File: src/rtl/if_stage_if.sv
// Bundle of the fetch-stage handshakes: PC request side, instruction-memory
// request/response channel and the decode-facing instruction stream.
interface if_stage_if #(
    parameter int ADDR_W  = 32,
    parameter int INSTR_W = 32
);
    logic [ADDR_W-1:0]  pc_in;
    logic               pc_ready;
    logic               flush;
    logic               imem_req_valid;
    logic               imem_req_ready;
    logic [ADDR_W-1:0]  imem_req_addr;
    logic               imem_rsp_valid;
    logic [INSTR_W-1:0] imem_rsp_data;
    logic               inst_valid;
    logic               inst_ready;
    logic [INSTR_W-1:0] inst_data;
    logic [ADDR_W-1:0]  inst_pc;

    // Fetch stage view
    modport master (
        input  pc_in, flush, imem_req_ready, imem_rsp_valid, imem_rsp_data, inst_ready,
        output pc_ready, imem_req_valid, imem_req_addr, inst_valid, inst_data, inst_pc
    );

    // Surrounding pipeline / memory view
    modport slave (
        output pc_in, flush, imem_req_ready, imem_rsp_valid, imem_rsp_data, inst_ready,
        input  pc_ready, imem_req_valid, imem_req_addr, inst_valid, inst_data, inst_pc
    );
endinterface

File: src/rtl/if_stage.sv
// Instruction fetch stage: issues PC requests to instruction memory under a
// credit rule (one buffer slot reserved per outstanding request), tracks
// in-flight addresses, drops responses made stale by a flush and buffers
// fetched {pc, instr} pairs for decode.
module if_stage #(
    parameter int ADDR_W  = 32,
    parameter int INSTR_W = 32,
    parameter int DEPTH   = 2
) (
    input logic       clk,
    input logic       rst,
    if_stage_if.master bus
);
    localparam int PW = $clog2(DEPTH);
    localparam int CW = PW + 1;
    localparam logic [CW-1:0] DEPTH_C = CW'(DEPTH);

    logic [CW-1:0]      cnt_o;
    logic [CW-1:0]      cnt_d;
    logic [CW-1:0]      cnt_c;
    logic [PW-1:0]      fl_wr;
    logic [PW-1:0]      fl_rd;
    logic [PW-1:0]      fi_wr;
    logic [PW-1:0]      fi_rd;
    logic [ADDR_W-1:0]  fl_pc   [DEPTH];
    logic [ADDR_W-1:0]  fi_pc   [DEPTH];
    logic [INSTR_W-1:0] fi_data [DEPTH];

    logic [CW:0] credit_used;
    logic        req_valid;
    logic        accept;
    logic        rsp_take;
    logic        push;
    logic        pop;

    // Request credit check and per-cycle transfer qualifiers
    always_comb begin
        credit_used = {1'b0, cnt_o} + {1'b0, cnt_c};
        req_valid   = rst && !bus.flush && (credit_used < {1'b0, DEPTH_C});
        accept      = req_valid && bus.imem_req_ready;
        rsp_take    = bus.imem_rsp_valid && (cnt_o != '0);
        push        = rsp_take && !bus.flush && (cnt_d == '0);
        pop         = (cnt_c != '0) && bus.inst_ready;
    end

    assign bus.imem_req_valid = req_valid;
    assign bus.imem_req_addr  = bus.pc_in;
    assign bus.pc_ready       = accept;
    assign bus.inst_valid     = (cnt_c != '0);
    assign bus.inst_data      = fi_data[fi_rd];
    assign bus.inst_pc        = fi_pc[fi_rd];

    // In-flight address queue and outstanding-request count
    always_ff @(posedge clk or negedge rst) begin
        if (!rst) begin
            fl_wr <= '0;
            fl_rd <= '0;
            cnt_o <= '0;
            fl_pc <= '{default: '0};
        end else begin
            if (accept) begin
                fl_pc[fl_wr] <= bus.pc_in;
                fl_wr        <= fl_wr + 1'b1;
            end
            if (rsp_take)
                fl_rd <= fl_rd + 1'b1;
            cnt_o <= cnt_o + CW'(accept) - CW'(rsp_take);
        end
    end

    // Stale-response drop count: loaded on flush with what is still in flight
    always_ff @(posedge clk or negedge rst) begin
        if (!rst)
            cnt_d <= '0;
        else if (bus.flush)
            cnt_d <= cnt_o - CW'(rsp_take);
        else if (rsp_take && (cnt_d != '0))
            cnt_d <= cnt_d - 1'b1;
    end

    // Instruction buffer toward decode; flush empties it
    always_ff @(posedge clk or negedge rst) begin
        if (!rst) begin
            fi_wr   <= '0;
            fi_rd   <= '0;
            cnt_c   <= '0;
            fi_pc   <= '{default: '0};
            fi_data <= '{default: '0};
        end else if (bus.flush) begin
            fi_wr <= '0;
            fi_rd <= '0;
            cnt_c <= '0;
        end else begin
            if (push) begin
                fi_pc[fi_wr]   <= fl_pc[fl_rd];
                fi_data[fi_wr] <= bus.imem_rsp_data;
                fi_wr          <= fi_wr + 1'b1;
            end
            if (pop)
                fi_rd <= fi_rd + 1'b1;
            cnt_c <= cnt_c + CW'(push) - CW'(pop);
        end
    end

`ifndef SYNTHESIS
    // A response with nothing outstanding is a memory protocol violation
    a_rsp_without_req: assert property (@(posedge clk) disable iff (!rst)
        bus.imem_rsp_valid |-> (cnt_o != '0));
    // The credit rule must keep the buffer from ever overflowing
    a_push_when_full: assert property (@(posedge clk) disable iff (!rst)
        push |-> (cnt_c != DEPTH_C));
`endif
endmodule
File: src/flat_wrapper.sv
// flat-port wrapper written by rule: the top's interface ports become plain ports
module if_stage_flat 
#(
    parameter int ADDR_W  = 32,
    parameter int INSTR_W = 32,
    parameter int DEPTH   = 2
)
  (clk, rst, bus_pc_in, bus_flush, bus_imem_req_ready, bus_imem_rsp_valid, bus_imem_rsp_data, bus_inst_ready, bus_pc_ready, bus_imem_req_valid, bus_imem_req_addr, bus_inst_valid, bus_inst_data, bus_inst_pc);
  if_stage_if #(.ADDR_W(ADDR_W), .INSTR_W(INSTR_W)) bus_i ();
  input logic clk;
  input logic rst;
  input wire logic [$bits(bus_i.pc_in)-1:0] bus_pc_in;
  input wire logic [$bits(bus_i.flush)-1:0] bus_flush;
  input wire logic [$bits(bus_i.imem_req_ready)-1:0] bus_imem_req_ready;
  input wire logic [$bits(bus_i.imem_rsp_valid)-1:0] bus_imem_rsp_valid;
  input wire logic [$bits(bus_i.imem_rsp_data)-1:0] bus_imem_rsp_data;
  input wire logic [$bits(bus_i.inst_ready)-1:0] bus_inst_ready;
  output wire logic [$bits(bus_i.pc_ready)-1:0] bus_pc_ready;
  output wire logic [$bits(bus_i.imem_req_valid)-1:0] bus_imem_req_valid;
  output wire logic [$bits(bus_i.imem_req_addr)-1:0] bus_imem_req_addr;
  output wire logic [$bits(bus_i.inst_valid)-1:0] bus_inst_valid;
  output wire logic [$bits(bus_i.inst_data)-1:0] bus_inst_data;
  output wire logic [$bits(bus_i.inst_pc)-1:0] bus_inst_pc;
  assign bus_i.pc_in = bus_pc_in;
  assign bus_i.flush = bus_flush;
  assign bus_i.imem_req_ready = bus_imem_req_ready;
  assign bus_i.imem_rsp_valid = bus_imem_rsp_valid;
  assign bus_i.imem_rsp_data = bus_imem_rsp_data;
  assign bus_i.inst_ready = bus_inst_ready;
  assign bus_pc_ready = bus_i.pc_ready;
  assign bus_imem_req_valid = bus_i.imem_req_valid;
  assign bus_imem_req_addr = bus_i.imem_req_addr;
  assign bus_inst_valid = bus_i.inst_valid;
  assign bus_inst_data = bus_i.inst_data;
  assign bus_inst_pc = bus_i.inst_pc;
  if_stage #(.ADDR_W(ADDR_W), .INSTR_W(INSTR_W), .DEPTH(DEPTH)) u_core (.clk(clk), .rst(rst), .bus(bus_i));
endmodule
File: config.mk
export PLATFORM = ihp-sg13g2
export DESIGN_NAME = if_stage_flat
export DESIGN_NICKNAME = d
export VERILOG_FILES = /design/src/rtl/if_stage_if.sv /design/src/rtl/if_stage.sv /design/src/flat_wrapper.sv
export SDC_FILE = /design/constraint.sdc
export NUM_CORES = 1
export LEC_CHECK = 0
export BUFFER_PORTS_ARGS = -buffer_cell sg13g2_buf_2
export CORE_ASPECT_RATIO = 1.4
export CORE_UTILIZATION = 40
export CTS_BUF_LIST = sg13g2_buf_4
export DETAILED_ROUTE_END_ITERATION = 8
export PLACE_DENSITY = 0.63
export SLEW_MARGIN = 10
export SYNTH_ARGS = -nofsm -noshare
export SYNTH_HDL_FRONTEND = slang
export SYNTH_SLANG_ARGS = --single-unit
File: constraint.sdc
create_clock -name clk -period 3.1 [get_ports clk]
set_input_delay 0.31 -clock clk [delete_from_list [all_inputs] [get_ports clk]]
set_output_delay 0.31 -clock clk [all_outputs]
set_load 0.02 [all_outputs]
Yosys cells after proc, flatten, opt, wreduce, memory -nomap -nowiden
Index checks and enable logic that the tools add are counted.
Operators by class
  bitwise operators: 5
  $add $sub $neg: 11
  magnitude comparators: 7
  mux-type cells: 23
  reductions and logical operators: 19
Operators by type and width (count)
  $mux W32: 11
  $bwmux W64: 3
  $demux W32 S1: 2
  $reduce_bool A2 Y1: 6
  $logic_and A1 B1 Y1: 10
  $ge A2 B2 Y1 const B: 4
  $not A1 Y2: 4
  $mux W2: 3
  $sub A2 B1 Y2: 3
  $add A1 B1 Y1 const B: 4
  $add A2 B1 Y2: 2
  $lt A2 B1 Y1 const B: 2
  $mux W1: 4
  $add A2 B2 Y3: 1
  $lt A3 B2 Y1 const B: 1
  $logic_not A2 Y1: 1
  $reduce_and A2 Y1: 1
  $sub A2 B1 Y2 const B: 1
  $logic_not A1 Y1: 1
  $not A1 Y1: 1
Word-level totals
  register bits after elaboration: 202
  input bits: 70

Logic depth before layout (Yosys ltp)
Gate-level depths: netlist (run 1).
  word-level depth: 7
  gate-level depth with buffers: 7
  mapped depth without buffers: 4

Least setup slack after synthesis (run 1)
OpenSTA, ideal clock, no wires.
  path type: input to register
  start: input bus_flush
  end: register u_core.fl_pc[10] (netlist bit)
  stages on the path: 6
  path buffers: 2
  required time: 2.982 ns
  slack: 1.826 ns
  arrival time: 1.156 ns
  cells stage by stage: or2_1 > nor3_1 > nand3_1 > buf_4 > buf_8 > mux2_1
On the way
  longest elaborated chain between the ends: 4
RTL lines
  start: declaration: RTL line flat_wrapper.sv:13  | input wire logic [$bits(bus_i.flush)-1:0] bus_flush;
  $logic_not A1 Y1: RTL line if_stage.sv:39  | req_valid = rst && !bus.flush && (credit_used < {1'b0, DEPTH_C});
  $logic_and A1 B1 Y1 (2 in a row): RTL line if_stage.sv:39
  net bus_imem_req_valid: RTL line flat_wrapper.sv:19  | output wire logic [$bits(bus_i.imem_req_valid)-1:0] bus_imem_req_valid;
  $logic_and A1 B1 Y1: RTL line if_stage.sv:40  | accept = req_valid && bus.imem_req_ready;
  end signal: indexed assignment: RTL line if_stage.sv:62  | fl_pc[fl_wr] <= bus.pc_in;
  end: declaration: RTL line if_stage.sv:25  | logic [ADDR_W-1:0] fl_pc [DEPTH];
The timed path passes the listed nets, and every way through them passes these cells.
A chain may end at the register's enable or synchronous reset.

Final worst setup path (run 1)
  start: register u_core.fi_rd
  end: output bus_inst_data[6]
On the way
  longest elaborated chain between the ends: 4
RTL lines
  start: declaration: RTL line if_stage.sv:24  | logic [PW-1:0] fi_rd;
  start signal: assignment: RTL line if_stage.sv:100  | fi_rd <= fi_rd + 1'b1;
  $not A1 Y2 (implied by the code): RTL line if_stage.sv:50  | assign bus.inst_data = fi_data[fi_rd];
  $mux W32 (implied by the code) (3 in a row): RTL line if_stage.sv:50
  end: declaration: RTL line flat_wrapper.sv:22  | output wire logic [$bits(bus_i.inst_data)-1:0] bus_inst_data;
Every way passes these cells. The select of a mux whose other input is x is not followed.

==> results of run 1 <==
[logic make-up (layout without fill, tap and decap cells)]
kind of cell,after synthesis,in the layout,synth area share (%)
AO/OA/AOI/OAI,11,11,0.681
XOR/XNOR,6,6,0.528
buffers and inverters,72,318,5.22
flip-flops,202,202,60.0
multiplexers,288,288,31.7
AND/OR/NAND/NOR,33,33,1.92
[how the worst max path moves through the flow]
stage / start / endpoint / slack, ns / depth (start not counted)
6_report: u_core.fi_rd$_DFFE_PN0P_ / bus_inst_data[6] / 1.07 / 5
5_1_grt: u_core.fi_rd$_DFFE_PN0P_ / bus_inst_data[6] / 0.87 / 5
4_1_cts: u_core.fi_rd$_DFFE_PN0P_ / bus_inst_data[11] / 0.99 / 5
3_5_place_dp: rst / u_core.fi_pc[60]$_DFFE_PN0P_ / 0.98 / 8
3_3_place_gp: rst / u_core.fi_pc[28]$_DFFE_PN0P_ / 1.10 / 8
2_1_floorplan: bus_flush / u_core.fl_pc[10]$_DFFE_PN0P_ / 1.83 / 6
[flip-flops by register name (all words and copies together) (netlist names)]
| name | cells |
|---|---|
| u_core.fl_rd | 1 |
| u_core.fi_wr | 1 |
| u_core.fl_wr | 1 |
| u_core.cnt_o | 2 |
| u_core.fi_pc | 64 |
| u_core.fi_rd | 1 |
| u_core.fi_data | 64 |
| u_core.cnt_d | 2 |
| u_core.cnt_c | 2 |
| u_core.fl_pc | 64 |
[layout by cell type (no fill, tap or decap), types with 2 or more instances in the layout]
cell	count
mux2_1	288
dfrbpq_1	202
buf_2	173
buf_1	72
buf_4	49
inv_1	20
nor2_1	6
xnor2_1	5
o21ai_1	5
or2_1	4
nor2b_1	4
nand2b_1	4
nor2_2	2
a21oi_1	2
and2_1	2
nor3_1	2
nand2_1	2
a22oi_1	2
inv_4	2
inv_2	2
[critical path, cell delays in order, from the launching register on]
cell and delay, ns:
dfrbpq_1 0.33, buf_1 0.28, buf_2 0.18, buf_1 0.24
mux2_1 0.22, buf_2 0.10
[cell type report]
cell class,instances,area share (%)
Clock buffer,49,3.83
Clock inverter,19,0.635
Inverter,5,0.146
Multi-Input combinational cell,338,30.9
Sequential cell,202,53.2
Timing Repair Buffer,245,11.3
[cell usage after synthesis]
cell / count / area, um^2
a21o_1: 1 / 12.7
a21oi_1: 2 / 18.1
a221oi_1: 1 / 14.5
a22oi_1: 2 / 21.7
and2_1: 2 / 18.1
and3_1: 1 / 12.7
buf_1: 44 / 319
buf_4: 3 / 43.5
buf_8: 20 / 472
dfrbpq_1: 202 / 9900
inv_1: 5 / 27.2
mux2_1: 288 / 5230
nand2_1: 2 / 14.5
nand2_2: 1 / 10.9
nand2b_1: 4 / 36.3
nand3_1: 1 / 9.07
nand3b_1: 1 / 12.7
nor2_1: 6 / 43.5
nor2_2: 2 / 21.8
nor2b_1: 4 / 36.3
nor3_1: 2 / 18.1
nor4_1: 1 / 10.9
nor4_2: 1 / 21.8
o21ai_1: 5 / 45.4
or2_1: 4 / 36.3
or4_1: 1 / 14.5
xnor2_1: 5 / 72.6
xor2_1: 1 / 14.5
[power by group through the flow]
stage          Clock [mW]  Combinational [mW]  Sequential (mW)
3_5_place_dp            0                1.96             5.14
6_report             1.23                1.93             5.08
5_1_grt              1.36                2.11             5.15
3_3_place_gp            0                1.93             5.10
2_1_floorplan           0                1.38             5.02
4_1_cts              1.25                1.98             5.09
[metal layers]
metal   track usage, %  part of all wire, %
Metal2            17.0                   56
Metal4               0                 0.47
Metal5               0                    0
Metal3            10.4                   44
==> results.ini, run 1 <==
[route]
drt-total-wl_um = 28900
via_count = 5316
wl_per_cell_um = 33.7
drt-pass1-iter-count = 4
drtAntennaViolNets = 0
wl_metal2_um = 16100
metal3_wirelength_um = 12700
drtIter0Drc = 167
route.metal4.wl_um = 136
drc = 0
vias_per_cell = 6.20

[sta]
period_needed_ns = 2.03
setup_violations = 0
rsz0062_at_grt = no
hold_ws_ns = 0.111
fin_tns_setup_ns = 0
fin_ws_ns = 1.07
hold_viol = 0
slew_headroom_pct = 84.1
fmax_mhz = 492
fin_worst_skew_ns = 0.0143
finalMaxSlewViolations = 0
tightestPinTransition_ns = 0.398
drv_fanout = 0
period_share_pct = 65.6

[layout]
area_growth_pct = 12.6
stdcell_count = 858
multi_input_area_um2 = 5740
fin_util_pct = 45.5
nets = 904
ff_latch_area_um2 = 9900
fillerInstances = 2310
final_cell_area_um2 = 18600
drive_above_1_share_pct = 26.8
diodes = 0

[synthesis]
synth.avg_cell_area_um2 = 27.0
synth_nets = 682
yosysSeqAreaShare_pct = 60.0
ys_ff_latch = 202
synth_cells = 612
synth_warnings = 1
synth_area_um2 = 16500
yosysUniqueCellTypes = 28

[pwr]
p_total_mw = 8.24
power.leakage_nw = 1500
ir_worst_vdd_v = 0.00223
p_clk_share_pct = 14.9
comb_power_share_pct = 23.5
power_density_nw_per_um2 = 444
switching_share_pct = 21.4
p_sw_mw = 1.77
seq_power_share_pct = 61.6
internal-power_mw = 6.48

[placed_design]
placed_area_um2 = 17800
dp.cells = 790
io_buffers = 168
gp_congestion = 0.506
dp_slack_ns = 0.981
dp_hpwl_um = 22400

[clocking]
clk_latency_ns = 0.37
postCtsHoldBufs = 0
cts_buffer_depth = 3
htree_levels = 3
post_cts_resized = 0
cts_setup_buffers = 0
clk_pin_slew_ns = 0.05
cts_made_buffers = 42
cts_tree = done
cts_sinks = 202
root_buffer = buf_4

[critical_path]
reg2reg_to = u_core.fi_pc[5]$_DFFE_PN0P_
worstSetupPathType = flop to output pin
reg2reg_from = u_core.cnt_o[1]$_DFF_PN0_
cp-start-kind = flop
reg2reg_depth = 7
reg2reg_slack_ns = 1.30
arrival_ns = 1.72
end_kind = output pin
required_ns = 2.79
worstPathMaxFanout = 8

[floorplan]
die_h_um = 275
ios = 169
rows = 63
die_area_um2 = 56900
nWellTaps = 0
die_w_um = 207
initial_core_util_pct = 40.4
core_area_um2 = 40800

[hold_path]
hold-path-endpoint = u_core.cnt_c[0]$_DFF_PN0_
hold_path_class = input port to flop
worstHoldPathCells = 2
hold_start = bus_flush

[grt]
grt_pass1_vias = 6090
antenna_found_initial = 0
grt_pass1_wl_um = 44600
grt_remaining_overflow = 0
grt_use_total_pct = 6.72
grt_max_degree = 9

[outcome]
status = finished clean

[run]
maxCapViolCount = 0

Note: power is estimated with default switching activity, not from simulation.
==> run 2, diff against run 1 <==
Settings changed: ABC_AREA set to 1.
Clock period 3.1 ns to 1.95 ns, I/O delays scaled along.
==> run 2 against run 1 <==
Area after synthesis grew 4.7%. Sequential share of layout area shrank 5.0 points. Clock skew shrank 0.0017 ns. Cell area grew 10%. Clock power grew 58%. Sequential power grew 53%. Critical path depth grew 1. Combinational power grew 56%. Core utilization grew 2.8 points. Critical path type unchanged. Largest cell class unchanged.
==> results.ini, run 2 <==
[grt]
grt_pass1_wl_um = 51400
grt_max_degree = 9
grt_use_total_pct = 7.35
grt_pass1_vias = 7874
grt_remaining_overflow = 0
antenna_found_initial = 0

[pwr]
p_sw_mw = 3.06
power.leakage_nw = 1480
internal-power_mw = 9.68
power_density_nw_per_um2 = 621
seq_power_share_pct = 61.1
switching_share_pct = 24.0
p_clk_share_pct = 15.2
ir_worst_vdd_v = 0.00741
comb_power_share_pct = 23.7
p_total_mw = 12.7

[floorplan]
ios = 169
die_area_um2 = 59200
die_w_um = 211
nWellTaps = 0
die_h_um = 281
core_area_um2 = 42400
initial_core_util_pct = 40.8
rows = 64

[outcome]
status = finished clean

[sta]
setup_violations = 0
fin_tns_setup_ns = 0
tightestPinTransition_ns = 0.245
fin_worst_skew_ns = 0.0125
hold_viol = 0
period_share_pct = 86.9
finalMaxSlewViolations = 0
rsz0062_at_grt = no
drv_fanout = 0
fmax_mhz = 590
period_needed_ns = 1.70
slew_headroom_pct = 90.2

[critical_path]
arrival_ns = 1.50
required_ns = 1.75
worstSetupPathType = flop to output pin
cp-start-kind = flop
worstPathMaxFanout = 8
end_kind = output pin
reg2reg_depth = 9

[clocking]
cts_buffer_depth = 3
cts_sinks = 202
root_buffer = buf_4
cts_setup_buffers = 0
clk_latency_ns = 0.38
htree_levels = 3
cts_tree = done
clk_pin_slew_ns = 0.05
post_cts_resized = 0
cts_made_buffers = 42

[synthesis]
synth_warnings = 1
synth_nets = 1103
synth_area_um2 = 17300
synth_common_cells = nand2_1, dfrbpq_1, inv_1, o21ai_1, nor2_1
yosysSeqAreaShare_pct = 57.3
synth_most_common_cell = nand2_1
ys_ff_latch = 202
synthFlopType = dfrbpq_1
synth_cells = 1033
synth.largest_area_cell = dfrbpq_1
yosysUniqueCellTypes = 22
yosysTopAreaCellShare_pct = 57.3
synthTopCellsByArea = dfrbpq_1, nand2_1, mux2_1, o21ai_1, a21oi_1
synth.avg_cell_area_um2 = 16.7

[route]
wl_metal2_um = 17600
drt-pass1-iter-count = 4
drc = 0
via_count = 7408
wl_per_cell_um = 24.0
drtIter0Drc = 339
drtAntennaViolNets = 0
route.metal4.wl_um = 351
metal3_wirelength_um = 14900
vias_per_cell = 5.43
drt-total-wl_um = 32800

[layout]
fin_util_pct = 48.4
nets = 1413
layout_commonest_cell = nand2_1
ff_latch_area_um2 = 9900
diodes = 0
fillerInstances = 2467
layout_common_cells = nand2_1, dfrbpq_1, buf_2
stdcell_count = 1365
drive_above_1_share_pct = 17.7
area_growth_pct = 18.7
multi_input_area_um2 = 5740
final_cell_area_um2 = 20500
largest_registers = u_core.fi_data (64), u_core.fi_pc (64), u_core.fl_pc (64)

[hold_path]
worstHoldPathCells = 3
hold_path_class = input port to flop

[placed_design]
dp.cells = 1244
dp_hpwl_um = 25600
io_buffers = 168
placed_area_um2 = 18800
gp_congestion = 0.514

[run]
maxCapViolCount = 0

## run 2: worst paths after layout
path                                                   from                        endpoint  slack (ns)
worst min register to register  u_core.fl_pc[5]$_DFFE_PN0P_     u_core.fl_pc[5]$_DFFE_PN0P_        0.29
worst max-delay path               u_core.fi_rd$_DFFE_PN0P_                  bus_inst_pc[9]        0.25
max in group asynchronous                               rst  u_core.fi_data[28]$_DFFE_PN0P_        0.52
min in group asynchronous                               rst    u_core.fl_pc[29]$_DFFE_PN0P_        0.38
worst max register to register    u_core.cnt_o[1]$_DFF_PN0_  u_core.fi_data[53]$_DFFE_PN0P_        0.53
worst min-delay path                   bus_imem_rsp_data[8]   u_core.fi_data[8]$_DFFE_PN0P_        0.03
## run 2: area by class of cell
| class | count | share of cell area, % |
|---|---|---|
| multi-input combinational | 627 | 28.0 |
| inverter | 108 | 2.88 |
| clock inverter | 17 | 0.495 |
| clock buffer | 49 | 3.47 |
| sequential | 202 | 48.2 |
| timing repair buffer | 362 | 16.9 |
## run 2: cells by family after synthesis
group,Yosys count,synth area share [%]
AO/OA/AOI/OAI,168,8.82
flip-flops,202,57.3
multiplexers,64,6.72
XOR/XNOR,3,0.252
buffers and inverters,204,9.48
AND/OR/NAND/NOR,392,17.4
## run 2: repair_timing
| action | CTS | global route |
|---|---|---|
| hold endpoints to repair | 79 | 15 |
| setup endpoints to repair | 0 | 0 |
| hold buffers | 44 | 11 |
## run 2: layer usage
layer / part of all wire, % / global-route usage, % / up-vias
Metal5: 0 / 0 / -
Metal4: 1.1 / 0 / 0
Metal3: 45 / 12.0 / 61
Metal2: 54 / 18.0 / 3271
Metal1: - / - / 4076
## run 2: power groups by stage
| stage | clock [mW] | sequential [mW] | combinational, mW |
|---|---|---|---|
| floorplan | 0 | 7.74 | 1.96 |
| global placement | 0 | 7.84 | 2.97 |
| detailed placement | 0 | 7.86 | 3.01 |
| CTS | 1.97 | 7.78 | 3.07 |
| global route | 2.14 | 7.87 | 3.39 |
| finish | 1.94 | 7.78 | 3.02 |
## run 2: per-stage QoR
stage / setup slack [ns] / hold slack (ns)
after CTS: 0.217 / 0.000211
after global placement: 0.506 / 0.275
after global routing: 0.105 / 0.0000464
after floorplan: 0.989 / 0.254
final: 0.255 / 0.0307
after detailed placement: 0.478 / 0.278
## run 2: worst max-delay path, stage by stage (launching register included)
cell and delay [ns]:
dfrbpq_1 0.27, buf_2 0.21, buf_1 0.19, buf_1 0.19, nand2_1 0.08, o21ai_1 0.06, buf_2 0.13
==> run 3, diff against run 2 <==
==> constraint.sdc (replaced) <==
create_clock -name clk -period 1.95 [get_ports clk]
set_input_delay 0.0975 -clock clk [delete_from_list [all_inputs] [get_ports clk]]
set_output_delay 0.0975 -clock clk [all_outputs]
set_load 0.02 [all_outputs]
==> run 3 against run 2 <==
Worst hold slack better by 0.077 ns. Die area unchanged. Cell count grew 0.51%. Global-route usage hardly changed. Sequential share of layout area fell by 0.33 points. Clock-buffer cell count unchanged. Register-to-register slack worse by 0.06 ns. Sequential power about the same. Cell area increased by 0.69%. Maximum frequency rose by 6.2%. Flip-flop and latch count is the same. Critical endpoint is now bus_pc_ready.
==> results.ini, run 3 (synthesis results as in run 2) <==
[route]
wl_per_cell_um = 24.0
drtAntennaViolNets = 0
drt-pass1-iter-count = 4
drt-total-wl_um = 32900
vias_per_cell = 5.38
route.metal4.wl_um = 188
wl_metal2_um = 17900
via_count = 7375
top_layer_used = Metal4
drtIter0Drc = 280
drc = 0
metal3_wirelength_um = 14900

[clocking]
cts_buffer_depth = 3
cts_sinks = 202
clk_latency_ns = 0.38
root_buffer = buf_4
cts_made_buffers = 42
post_cts_resized = 0
cts_tree = done
clk_pin_slew_ns = 0.04
htree_levels = 3

[layout]
nets = 1420
largest_registers = u_core.fi_data (64), u_core.fi_pc (64), u_core.fl_pc (64)
layout_commonest_cell = nand2_1
area_growth_pct = 19.5
layout_common_cells = nand2_1, dfrbpq_1, buf_2
fillerInstances = 2437
stdcell_count = 1372
drive_above_1_share_pct = 17.3
diodes = 0

[outcome]
status = finished clean

[grt]
grt_pass1_wl_um = 51400
grt_pass1_vias = 7957
grt_max_degree = 9
antenna_found_initial = 0
grt_remaining_overflow = 0
grt_use_total_pct = 7.32

[sta]
fmax_mhz = 626
fin_worst_skew_ns = 0.0179
period_share_pct = 81.9
tightestPinTransition_ns = 0.254
rsz0062_at_grt = no
fin_tns_setup_ns = 0
period_needed_ns = 1.60
setup_violations = 0
drv_fanout = 0
finalMaxSlewViolations = 0
slew_headroom_pct = 89.9
hold_viol = 0
fin_ws_ns = 0.353

[placed_design]
io_buffers = 168
dp.cells = 1238
dp_slack_ns = 0.481
gp_congestion = 0.519
dp_hpwl_um = 25200

[floorplan]
rows = 64
ios = 169
nWellTaps = 0
die_area_um2 = 59200
initial_core_util_pct = 40.8
core_area_um2 = 42400
die_h_um = 281
die_w_um = 211

[hold_path]
worstHoldPathCells = 4
hold_path_class = input port to flop

[critical_path]
max_stage_delay_ns = 0.37
reg2reg_slack_ns = 0.47
critPathSlowestCell = dlygate4sd3_1
arrival_ns = 1.50
worstSetupPathType = input port to output pin
crit_top_cell = buf_2
reg2reg_depth = 10
cp-start-kind = input port
worstPathCellList = dlygate4sd3_1, buf_2, nor2_1, nand2_1, nor3_2, buf_2, buf_2, buf_1, buf_2
end_kind = output pin
required_ns = 1.85
worstPathMaxFanout = 8

[pwr]
ir_worst_vdd_v = 0.00600
power.leakage_nw = 1480
power_density_nw_per_um2 = 618
p_total_mw = 12.8

[run]
maxCapViolCount = 0

==> run 3: cell type report <==
type	count	area, um^2	share of cell area [%]
sequential	202	9900	47.9
multi-input combinational	627	5740	27.8
timing repair buffer	369	3610	17.5
clock buffer	49	711	3.44
inverter	108	591	2.86
clock inverter	17	99.8	0.483
==> run 3: layer usage <==
layer   GRT usage (%)  up-vias
Metal1              -     4087
Metal2           18.3     3240
Metal3           11.7       48
Metal4              0        0
Metal5              0        -
==> run 3: power by group <==
group / internal, mW / switching (mW) / total [mW]
registers: 7.40 / 0.384 / 7.78
logic: 1.34 / 1.69 / 3.03
clock network: 0.951 / 1.00 / 1.95
==> run 3: path summary, 6_finish.rpt <==
| check | start | end |
|---|---|---|
| worst max-delay path | bus_flush | bus_pc_ready |
| worst min-delay path | bus_inst_ready | u_core.cnt_c[1]$_DFF_PN0_ |
| worst max register to register | u_core.cnt_o[1]$_DFF_PN0_ | u_core.fi_pc[22]$_DFFE_PN0P_ |
| worst min register to register | u_core.fl_pc[18]$_DFFE_PN0P_ | u_core.fl_pc[18]$_DFFE_PN0P_ |
| max in group asynchronous | rst | u_core.fi_data[33]$_DFFE_PN0P_ |
| min in group asynchronous | rst | u_core.fl_pc[29]$_DFFE_PN0P_ |
==> run 3: worst max-delay path: cells and delay by family <==
family	cells	cell delay [ns]
simple gates	3	0.38
buf+inv	6	1.01
==> run 3: stage by stage <==
| stage | area, um^2 | hold WS (ns) | util, % |
|---|---|---|---|
| finish | 20700 | 0.107 | 48.7 |
| global route | 20700 | 0.0887 | 48.7 |
| CTS | 20700 | 0.0815 | 48.7 |
| detailed placement | 18700 | 0.260 | 44.2 |
| global placement | 18700 | 0.254 | 44.2 |
| floorplan | 17300 | 0.156 | - |
==> run 3: repair_timing <==
| item | CTS | global route |
|---|---|---|
| endpoints found under the hold margin | 138 | 0 |
| hold buffers | 68 | 0 |
| setup buffers | 0 | 0 |
